File: src/rtl/ladybird_bus_arbiter.sv
// Round-robin arbiter sharing one memory port between fetch and MMU.
// An in-order owner FIFO routes each response back to its requester.
module ladybird_bus_arbiter #(
   parameter int XLEN        = 32,
   parameter int OUTSTANDING = 2
) (
   input  logic              clk,
   input  logic              anrst,
   input  logic              nrst,
   input  logic              m0_req,
   output logic              m0_gnt,
   input  logic [XLEN-1:0]   m0_addr,
   input  logic [XLEN-1:0]   m0_wdata,
   input  logic [XLEN/8-1:0] m0_wstrb,
   output logic [XLEN-1:0]   m0_rdata,
   output logic              m0_rvalid,
   input  logic              m1_req,
   output logic              m1_gnt,
   input  logic [XLEN-1:0]   m1_addr,
   input  logic [XLEN-1:0]   m1_wdata,
   input  logic [XLEN/8-1:0] m1_wstrb,
   output logic [XLEN-1:0]   m1_rdata,
   output logic              m1_rvalid,
   output logic              s_req,
   input  logic              s_gnt,
   output logic [XLEN-1:0]   s_addr,
   output logic [XLEN-1:0]   s_wdata,
   output logic [XLEN/8-1:0] s_wstrb,
   input  logic [XLEN-1:0]   s_rdata,
   input  logic              s_rvalid,
   output logic              busy,
   output logic              err
);

   localparam int PW = (OUTSTANDING > 1) ? $clog2(OUTSTANDING) : 1;
   localparam int CW = $clog2(OUTSTANDING + 1);

   logic                   last_q, last_d;
   logic                   err_q, err_d;
   logic [OUTSTANDING-1:0] fifo_q, fifo_d;
   logic [PW-1:0]          rd_ptr_q, rd_ptr_d;
   logic [PW-1:0]          wr_ptr_q, wr_ptr_d;
   logic [CW-1:0]          count_q, count_d;

   logic winner;
   logic full;
   logic hs;
   logic pop;
   logic head;

   function automatic logic [PW-1:0] ptr_next(input logic [PW-1:0] p);
      return (p == PW'(OUTSTANDING - 1)) ? '0 : p + PW'(1);
   endfunction

   // On a tie the requester that did not win last time goes next.
   assign winner = m1_req & (~m0_req | ~last_q);
   assign full   = (count_q == CW'(OUTSTANDING));
   assign s_req  = (m0_req | m1_req) & ~full;
   assign hs     = s_req & s_gnt;
   assign pop    = s_rvalid & (count_q != '0);
   assign head   = fifo_q[rd_ptr_q];

   assign s_addr  = winner ? m1_addr  : m0_addr;
   assign s_wdata = winner ? m1_wdata : m0_wdata;
   assign s_wstrb = winner ? m1_wstrb : m0_wstrb;

   assign m0_gnt    = hs & ~winner;
   assign m1_gnt    = hs & winner;
   assign m0_rvalid = pop & ~head;
   assign m1_rvalid = pop & head;
   assign m0_rdata  = s_rdata;
   assign m1_rdata  = s_rdata;

   assign busy = (count_q != '0);
   assign err  = err_q;

   always_comb begin
      last_d   = last_q;
      err_d    = err_q;
      fifo_d   = fifo_q;
      rd_ptr_d = rd_ptr_q;
      wr_ptr_d = wr_ptr_q;
      count_d  = count_q;
      if (hs) begin
         fifo_d[wr_ptr_q] = winner;
         wr_ptr_d         = ptr_next(wr_ptr_q);
         last_d           = winner;
      end
      if (pop) begin
         rd_ptr_d = ptr_next(rd_ptr_q);
      end
      unique case ({hs, pop})
         2'b10:   count_d = count_q + CW'(1);
         2'b01:   count_d = count_q - CW'(1);
         default: count_d = count_q;
      endcase
      if (s_rvalid && (count_q == '0)) begin
         err_d = 1'b1;
      end
      if (!nrst) begin
         last_d   = 1'b1;
         err_d    = 1'b0;
         rd_ptr_d = '0;
         wr_ptr_d = '0;
         count_d  = '0;
      end
   end

   always_ff @(posedge clk or negedge anrst) begin
      if (!anrst) begin
         last_q   <= 1'b1;
         err_q    <= 1'b0;
         fifo_q   <= '0;
         rd_ptr_q <= '0;
         wr_ptr_q <= '0;
         count_q  <= '0;
      end else begin
         last_q   <= last_d;
         err_q    <= err_d;
         fifo_q   <= fifo_d;
         rd_ptr_q <= rd_ptr_d;
         wr_ptr_q <= wr_ptr_d;
         count_q  <= count_d;
      end
   end

endmodule
File: config.mk
export PLATFORM = asap7
export DESIGN_NAME = ladybird_bus_arbiter
export DESIGN_NICKNAME = d
export VERILOG_FILES = /design/src/rtl/ladybird_bus_arbiter.sv
export SDC_FILE = /design/constraint.sdc
export NUM_CORES = 1
export LEC_CHECK = 0
export BUFFER_PORTS_ARGS = -buffer_cell BUFx4_ASAP7_75t_R
export CORE_MARGIN = 1.5
export CORE_UTILIZATION = 32
export CORNER = TC
export DETAILED_ROUTE_END_ITERATION = 6
export PLACE_DENSITY = 0.9
export SLEW_MARGIN = 10
export SYNTH_ARGS = -nofsm -noshare
export SYNTH_HDL_FRONTEND = slang
export SYNTH_SLANG_ARGS = --single-unit
File: constraint.sdc
# times in ps, capacitances in fF
create_clock -name clk -period 280 [get_ports clk]
set_input_delay 56 -clock clk [delete_from_list [all_inputs] [get_ports clk]]
set_output_delay 56 -clock clk [all_outputs]
set_load 5 [all_outputs]
==> results.md, run 1 <==
* Max Clock Skew at 2.585 ps
* Final Hold Vio Count at 0
* Largest net degree at the start of global routing at 43
* Final Non-Filler Cells at 499
* First-pass DRT Iterations at 2
* CP max FO at 31
* Congestion Overflow GR at 0
* CTS tree: built
* DP HPWL at 1.019 mm
* Failing checks: negative setup slack
* CP max stage delay at 62 ps
* Final setup violation count at 69
* Synth-to-layout area growth at 83.54%
* Commonest non-fill, non-tap cell in the layout: BUFx4
* Worst hold path class: input port to asynchronous set/reset pin
* Routed wl M4 at 187 um
* Multi-input gate area at 16.13 um2
* RSZ-0062 raised after global routing: yes
* Critical path launch point type: register
* Num CTS Buffers at 3
* Die Wd at 11.91 um
* Final GP Congestion at 0.6094
* Largest family of logic cells by synthesized area: compound AO/OA/AOI/OAI gates
* Post-synthesis adder-cell area fraction at 0
* Compound-Gate Fraction of Synth Area at 0.3268
* First-pass GRT wire length at 1.623 mm
* Detail-routed via count per cell at 6.178
* CP Capture Type: primary output
* Number of buffers added on ports at 217
* Warnings from Yosys at 1
* Distinct cell type count after synthesis at 21
* Xor-xnor portion of the synthesized cell area at 0
* Final worst slack at -30.90 ps
* Ports at 314
* Die area at 141.9 um2
* Clock-pin transition on the worst setup and hold timing paths at 17 ps
* Vias in the first global route at 3121
* Critical Path Start: last_q
* Antenna Cells at 0
* FMAX at 3.216 GHz
* Critical Path End: s_addr[5]
* CP required at 224 ps
* Pwr Density at 6526 nW/um2
* Status: complete, but fails checks
* Placed insts at 491
* Crit-path slowest cell: DFFASRHQNx1
* Die height at 11.91 um
* Post-placement setup slack at -9.486 ps
* Post-layout util at 0.6099
* First DRT Iteration DRCs at 41
* Setup CP Type: register to primary output
* Total track usage at 0.09149
* Worst R2R End: count_q[1]
* Mapped Cells at 272
* Row count at 32
* Fin crit period at 310.9 ps
* Clk root buf: BUFx2
* Simple-Gate Fraction of Synth Area at 0.3028
* Slack of the worst reg-to-reg path at 48 ps
* H-tree levels at 1
* R2r worst-path depth at 5
* Slew HR at 0.8285
* Filler cell count at 390
* DRC Markers at 0
* Mean Syn Cell Area at 0.09349 um2
* Via count at 3083
* Slew Limit Fails at 0
* Commonest non-fill, non-tap cells in the layout: BUFx4 (209), AND2x2 (70), AO21x1 (70), BUFx6f (10)
* M3 wire length at 430 um
* Final period util at 1.110
* Final wirelength at 1.161 mm
* Synth Cell Area at 25.43 um2
* Wl on M2 at 359 um
* Antenna viol nets, final at 0
* Register area at 3.033 um2
* Seq cells post-synth at 8
* Worst VDD drop at 0.001428 V
* Core box area at 76.52 um2
* Initial Util at 0.3323
* CTS Hold Bufs at 0
* Register area share after synthesis at 0.1193
* Leakage power at 0.04849 uW
* Wire per inst at 2.327 um
* Share of cells above drive strength 1 at 0.7425
* Clock buffer depth at 2
* Worst skew pair latency at 39 ps
* Nets at 612
* CP Cell Sequence: OA21x2, BUFx12f, AND2x2, AO21x1, BUFx4
* WP data arrival at 255 ps
* Clock Sinks at 8
* Worst Max-Slew Pin Slew at 54.89 ps
* R2R Path Start: count_q[1]
* Max-Cap Viols at 0
## critical path: cells and delay by family (launching register included)
family          cells  cell delay, ps
flops               1              62
compound gates      2              63
simple gates        1              25
buf+inv             2              59
## registers in the layout, indices dropped and copies added (netlist names)
register  cells
fifo_q        2
err           1
count_q       2
last_q        1
wr_ptr_q      1
rd_ptr_q      1
## routing by layer
layer  GRT usage  share of wire  vias to the layer above
M7             0              0                        -
M6       0.01045         0.0095                        0
M5       0.07410           0.15                       31
M4       0.05439           0.16                      190
M3        0.1571           0.37                      289
M2        0.1649           0.31                     1427
M1             -              -                     1146
## where the power goes
part | internal, uW | total, uW | switching (uW)
logic | 141 | 250 | 109
clock network | 11.0 | 22.9 | 11.9
registers | 29.6 | 32.1 | 2.43
## kinds of logic (layout without fill, tap and decap cells)
family,after synthesis,after routing
buffers and inverters,89,245
and+or+nand+nor,85,85
AOI/OAI and AO/OA,89,89
other,1,8
DFF,8,8
## how the worst min path moves through the flow
stage                      from  endpoint  slack [ps]  depth (start not counted)
final                     anrst       err          14                          1
after CTS                 anrst       err          14                          1
after global placement    anrst       err          58                          1
after global routing      anrst       err          12                          1
after floorplan           anrst    last_q          29                          0
after detailed placement  anrst       err          59                          1
## area by class of cell
class                           instances  area share
Clock buffer                            3    0.004686
Inverter                                9    0.008435
Multi-Input combinational cell        174      0.3455
Sequential cell                         8     0.06498
Tap cell                               64     0.03999
Tie cell                                8    0.007498
Timing Repair Buffer                  233      0.5289
## synth_stat cells
cell / number / area share
AND2x4: 1 / 0.0057
AND3x1: 3 / 0.010
INVx1: 9 / 0.015
DFFASRHQNx1: 8 / 0.12
TIEHIx1: 1 / 0.0017
BUFx2: 72 / 0.21
BUFx3: 8 / 0.028
AOI211x1: 1 / 0.0069
OA211x2: 2 / 0.0092
OR3x1: 2 / 0.0069
AND2x2: 71 / 0.24
OR2x6: 2 / 0.014
OAI21x1: 3 / 0.014
AO22x1: 1 / 0.0052
AO21x1: 70 / 0.24
AND4x2: 1 / 0.0046
NAND2x1: 4 / 0.014
NOR2x1: 1 / 0.0034
AOI21x1: 2 / 0.0092
AO221x1: 1 / 0.0057
OA21x2: 9 / 0.036
## through the flow
stage | setup TNS (ps) | cell area, um2 | power [uW] | hold WS, ps
2_1_floorplan | 0 | 25.73 | 199.0 | 29.33
3_3_place_gp | -308.8 | 44.99 | 272.1 | 57.74
3_5_place_dp | -397.0 | 44.99 | 273.7 | 58.63
4_1_cts | -1669 | 45.48 | 298.5 | 13.89
5_1_grt | -2403 | 46.67 | 315.2 | 12.10
6_report | -1845 | 46.67 | 304.6 | 14.01
## what timing repair did
| action | CTS | global route |
|---|---|---|
| pin swaps | 1 | 4 |
| setup endpoints to repair | 71 | 71 |
| resized for setup | 5 | 21 |
| gates cloned | 0 | 2 |
| setup buffers | 1 | 2 |
No activity file was read; power rests on OpenSTA's default activity.
==> run 2, diff against run 1 <==
CORE_UTILIZATION = 29   (was 32)
PLACE_DENSITY = 0.87   (was 0.9)
clock period = 260 ps   (was 280 ps; I/O delays follow)
==> results.md, run 2 (synthesis results as in run 1) <==
* CTS Hold Bufs at 0 (unchanged)
* First DRT Iteration DRCs at 80 (was 41)
* H-tree levels at 1 (unchanged)
* Worst VDD drop at 0.001767 V (was 0.001428 V)
* First-pass GRT wire length at 1.675 mm (was 1.623 mm)
* Number of buffers added on ports at 217 (unchanged)
* Critical Path Start: last_q (unchanged)
* Slack of the worst reg-to-reg path at 37 ps (was 48 ps)
* Final Non-Filler Cells at 507 (was 499)
* Placed insts at 498 (was 491)
* Final Hold Vio Count at 0 (unchanged)
* Largest net degree at the start of global routing at 41 (was 43)
* Slew Limit Fails at 0 (unchanged)
* Pwr Density at 7129 nW/um2 (was 6526 nW/um2)
* Critical Path End: s_wdata[27] (was s_addr[5])
* Num CTS Buffers at 3 (unchanged)
* Commonest non-fill, non-tap cell in the layout: BUFx4 (unchanged)
* Synth-to-layout area growth at 94.78% (was 83.54%)
* DRC Markers at 0 (unchanged)
* Multi-input gate area at 16.18 um2 (was 16.13 um2)
* Die Wd at 12.36 um (was 11.91 um)
* Clk root buf: BUFx2 (unchanged)
* Setup CP Type: register to primary output (unchanged)
* Die area at 152.8 um2 (was 141.9 um2)
* CTS tree: built (unchanged)
* Final wirelength at 1.186 mm (was 1.161 mm)
* Slew HR at 0.8212 (was 0.8285)
* Max Clock Skew at 2.209 ps (was 2.585 ps)
* Biggest regs: count_q (2), fifo_q (2) (unchanged)
* FMAX at 3.267 GHz
* Die height at 12.36 um (was 11.91 um)
* Final setup violation count at 70 (was 69)
* Wire per inst at 2.339 um (was 2.327 um)
* Post-layout util at 0.5775 (was 0.6099)
* Final worst slack at -46.06 ps (was -30.90 ps)
* Total track usage at 0.08679 (was 0.09149)
* Antenna Cells at 0 (unchanged)
* CP Capture Type: primary output (unchanged)
* Placed cell areas at 45.43 um2 (was 44.99 um2)
* DP HPWL at 996 um (was 1.019 mm)
* Commonest non-fill, non-tap cells in the layout: BUFx4 (155), AO21x1 (70), AND2x2 (68), BUFx6f (61), BUFx3 (14) (was BUFx4 (209), AND2x2 (70), AO21x1 (70), BUFx6f (10))
* Worst R2R End: count_q[1] (unchanged)
* Worst skew pair latency at 37 ps (was 39 ps)
* Filler cell count at 427 (was 390)
* Final period util at 1.177
* Critical path launch point type: register (unchanged)
* Leakage power at 0.05382 uW (was 0.04849 uW)
* First-pass DRT Iterations at 4 (was 2)
* Vias in the first global route at 3014 (was 3121)
* Final GP Congestion at 0.5541 (was 0.6094)
* Worst Max-Slew Pin Slew at 57.20 ps (was 54.89 ps)
* Via count at 3028 (was 3083)
* WP data arrival at 254 ps (was 255 ps)
* Clock Sinks at 8 (unchanged)
* Clock buffer depth at 2 (unchanged)
* Row count at 34 (was 32)
* Antenna viol nets, final at 0 (unchanged)
* Initial Util at 0.2965 (was 0.3323)
* CP max FO at 38 (was 31)
* Ports at 314 (unchanged)
* Fin crit period at 306.1 ps
* CP required at 208 ps (was 224 ps)
* Register area at 3.033 um2 (unchanged)
* Max-Cap Viols at 0 (unchanged)
* Clock-pin transition on the worst setup and hold timing paths at 15 ps (was 17 ps)
* Core box area at 85.76 um2 (was 76.52 um2)
* Failing checks: negative setup slack (unchanged)
* Nets at 616 (was 612)
* Post-placement setup slack at -26.74 ps (was -9.486 ps)
* R2R Path Start: count_q[1] (unchanged)
* R2r worst-path depth at 5 (unchanged)
* Congestion Overflow GR at 0 (unchanged)
* Final instance area at 49.53 um2 (was 46.67 um2)
* RSZ-0062 raised after global routing: yes (unchanged)
* Worst hold path class: input port to asynchronous set/reset pin (unchanged)
* Detail-routed via count per cell at 5.972 (was 6.178)
* Status: complete, but fails checks (unchanged)
* Share of cells above drive strength 1 at 0.7426 (was 0.7425)
run 2: changes by cell type in the layout (fill, tap and decap cells not counted):
cell | before | now
BUFx4 | 209 | 155
BUFx6f | 10 | 61
BUFx3 | 9 | 14
AND2x2 | 70 | 68
AND2x4 | 2 | 4
BUFx10 | 1 | 2
BUFx4f | 1 | 2
NAND2x1 | 3 | 4
NAND2x2 | 1 | 0
run 2: layout make-up:
class,instances,share of cell area
clock buffers,3,0.004416
inverters,9,0.007948
flip-flops and latches,8,0.06123
tie cells,8,0.007065
multi-input cells,174,0.3268
repair buffers,237,0.5525
well taps,68,0.04004
run 2: routing by layer:
layer / GRT usage / vias to the layer above / wire length (um)
M1: - / 1154 / -
M2: 0.1604 / 1382 / 348
M3: 0.1535 / 277 / 488
M4: 0.05815 / 176 / 202
M5: 0.05310 / 39 / 134
M6: 0.01118 / 0 / 12
M7: 0 / - / 0
run 2: report_power, final:
part           switching [uW]  internal (uW)  leakage (uW)
Clock                    11.8           11.8      0.000205
Combinational             125            170        0.0523
Sequential               2.34           31.9       0.00131
run 2: how the worst min path moves through the flow:
| stage | slack (ps) | from | end |
|---|---|---|---|
| 4_1_cts | 11 | anrst | rd_ptr_q |
| 5_1_grt | 9 | anrst | rd_ptr_q |
| 2_1_floorplan | 25 | anrst | last_q |
| 3_5_place_dp | 54 | anrst | err |
| 6_report | 11 | anrst | rd_ptr_q |
| 3_3_place_gp | 54 | anrst | err |
run 2: what timing repair did:
action                                  CTS  global route
gates resized for setup                  85            49
endpoints found under the hold margin     0             0
pin swaps                                 0            11
cloned                                    0             2
setup buffers                             1             3
endpoints found under the setup margin   72            73
run 2: worst max-delay path, cell delays in order, from the launching register on:
cell	delay [ps]
DFFASRHQNx1	62
BUFx3	25
OAI21x1	22
BUFx10	34
AO21x1	27
BUFx4	29
run 2: per-stage QoR:
stage	TNS [ps]	hold WS (ps)	power [uW]
after global routing	-3253	9.015	365.0
after CTS	-2435	10.52	341.0
after floorplan	0	25.33	214.3
final	-2554	11.23	353.1
after detailed placement	-1433	54.02	296.7
after global placement	-1372	54.02	295.2
==> run 3, diff against run 2 <==
CORE_UTILIZATION = 32   (was 29)
PLACE_DENSITY = default   (was 0.87)
PLACE_DENSITY_LB_ADDON = 0.12   (was default)
clock period = 325 ps   (was 260 ps; I/O delays follow)
==> results.md, run 3 (synthesis results as in run 1) <==
* CP max FO at 19 (was 38)
* Final Hold Vio Count at 0 (unchanged)
* Pwr Density at 5600 nW/um2 (was 7129 nW/um2)
* First DRT Iteration DRCs at 57 (was 80)
* Final GP Congestion at 0.5523 (was 0.5541)
* Total track usage at 0.08890 (was 0.08679)
* CP Capture Type: primary output (unchanged)
* Slew HR at 0.7781 (was 0.8212)
* Setup CP Type: register to primary output (unchanged)
* Initial Util at 0.3323 (was 0.2965)
* Worst skew pair latency at 36 ps (was 37 ps)
* Antenna viol nets, final at 0 (unchanged)
* Share of cells above drive strength 1 at 0.7347 (was 0.7426)
* Detail-routed via count per cell at 6.012 (was 5.972)
* Synth-to-layout area growth at 78.78% (was 94.78%)
* Worst hold path class: input port to asynchronous set/reset pin (unchanged)
* Clock-pin transition on the worst setup and hold timing paths at 15 ps (about the same)
* Crit-path slowest cell: DFFASRHQNx1 (unchanged)
* Commonest non-fill, non-tap cell in the layout: BUFx4 (unchanged)
* Final instance area at 45.46 um2 (was 49.53 um2)
* Setup_tns at 0 ps (was -2554 ps)
* RSZ-0062 raised after global routing: yes (unchanged)
* Tot Pwr at 254.6 uW (was 353.1 uW)
* Worst R2R End: count_q[1] (unchanged)
* WP data arrival at 258 ps (was 254 ps)
* Filler cell count at 441 (was 427)
* Die height at 11.91 um (was 12.36 um)
* Core box area at 76.52 um2 (was 85.76 um2)
* Placed insts at 486 (was 498)
* Placed cell areas at 44.50 um2 (was 45.43 um2)
* Delay-heaviest family, CP: flip-flops (was buffers and inverters)
* Nets at 603 (was 616)
* Final wirelength at 1.093 mm (was 1.186 mm)
* Final Non-Filler Cells at 490 (was 507)
* Max-Cap Viols at 0 (unchanged)
* H-tree levels at 1 (unchanged)
* Wire per inst at 2.231 um (was 2.339 um)
* Num CTS Buffers at 3 (unchanged)
* Final period util at 0.9938
* Clock buffer depth at 2 (unchanged)
* Slack of the worst reg-to-reg path at 108 ps (was 37 ps)
* Row count at 32 (was 34)
* Congestion Overflow GR at 0 (unchanged)
* Fin crit period at 323.0 ps
* Number of buffers added on ports at 217 (unchanged)
* CTS tree: built (unchanged)
* R2R Path Start: count_q[1] (unchanged)
* First-pass GRT wire length at 1.589 mm (was 1.675 mm)
* Clk root buf: BUFx2 (unchanged)
* FMAX at 3.096 GHz
* First-pass DRT Iterations at 3 (was 4)
* Multi-input gate area at 16.07 um2 (was 16.18 um2)
* Ports at 314 (unchanged)
* CP max stage delay at 70 ps (was 62 ps)
* Worst Max-Slew Pin Slew at 71.00 ps (was 57.20 ps)
* CP required at 260 ps (was 208 ps)
* Largest net degree at the start of global routing at 51 (was 41)
* Leakage power at 0.04615 uW (was 0.05382 uW)
* Max Clock Skew at 1.712 ps (was 2.209 ps)
* Critical path launch point type: register (unchanged)
* Hold_ws at 25.71 ps (was 11.23 ps)
* Via count at 2946 (was 3028)
* Die Wd at 11.91 um (was 12.36 um)
* CP Cell Sequence: OA21x2, BUFx6f, AND2x2, AO21x1, BUFx4 (was BUFx3, OAI21x1, BUFx10, AO21x1, BUFx4)
* DRC Markers at 0 (unchanged)
* Biggest regs: count_q (2), fifo_q (2) (unchanged)
* Status: finished, final reports clean (was complete, but fails checks)
* Register area at 3.033 um2 (unchanged)
* Slew Limit Fails at 0 (unchanged)
* Clock Sinks at 8 (unchanged)
* Die area at 141.9 um2 (was 152.8 um2)
* Commonest non-fill, non-tap cells in the layout: BUFx4 (188), AND2x2 (70), AO21x1 (70), BUFx4f (29) (was BUFx4 (155), AO21x1 (70), AND2x2 (68), BUFx6f (61), BUFx3 (14))
* Vias in the first global route at 2939 (was 3014)
* Worst VDD drop at 0.001210 V (was 0.001767 V)
* R2r worst-path depth at 4 (was 5)
* Antenna Cells at 0 (unchanged)
* DP HPWL at 969.1 um (was 996 um)
* Final setup violation count at 0 (was 70)
* Buffers & Inverters on Critical Path at 2 (was 3)
-- run 3: final cells by class --
class                           instances  share of cell area
Inverter                                9            0.008659
Sequential cell                         8             0.06671
Multi-Input combinational cell        174              0.3534
Tie cell                                8            0.007697
Timing Repair Buffer                  224              0.5176
Tap cell                               64             0.04105
Clock buffer                            3            0.004811
-- run 3: routing by layer --
metal	track usage	vias up	wire length, um
M6	0.01544	0	17
M4	0.05842	146	199
M2	0.1789	1344	357
M1	-	1128	-
M7	0	-	0
M3	0.1457	271	393
M5	0.05068	57	126
-- run 3: worst register-to-register path: stages, from the launching register on --
cell and delay, ps:
DFFASRHQNx1 83, INVx1 26, AO221x1 41, OA211x2 31, OA21x2 20
-- run 3: repair_timing --
| item | in CTS | in global routing |
|---|---|---|
| hold endpoints to repair | 0 | 0 |
| hold buffers | 0 | 0 |
| pin swaps | 0 | 1 |
| endpoints found under the setup margin | 33 | 54 |
| setup buffers | 0 | 1 |
| resized for setup | 0 | 34 |
-- run 3: worst max-delay path by stage --
| stage | from | to | slack (ps) | cells after the start |
|---|---|---|---|---|
| 3_5_place_dp | m0_req | s_addr[2] | 12 | 7 |
| 6_report | last_q | s_addr[30] | 2 | 5 |
| 2_1_floorplan | m0_req | s_addr[31] | 66 | 5 |
| 4_1_cts | last_q | s_addr[2] | -3 | 5 |
| 3_3_place_gp | m0_req | s_wdata[12] | 15 | 7 |
| 5_1_grt | last_q | s_wdata[10] | -5 | 5 |
-- run 3: power breakdown --
group	total, uW	switching, uW	internal, uW	leakage [uW]
clock	18.4	9.01	9.42	0.000205
sequential	27.8	2.24	25.6	0.00131
combinational	208	92.7	116	0.0446
total	255	104	151	0.0462
-- run 3: metrics by stage --
step / setup WS [ps] / util
global route: -4.613 / 0.5941
floorplan: 66.35 / -
detailed placement: 12.37 / 0.5816
global placement: 14.60 / 0.5816
CTS: -2.588 / 0.5844
finish: 2.011 / 0.5941
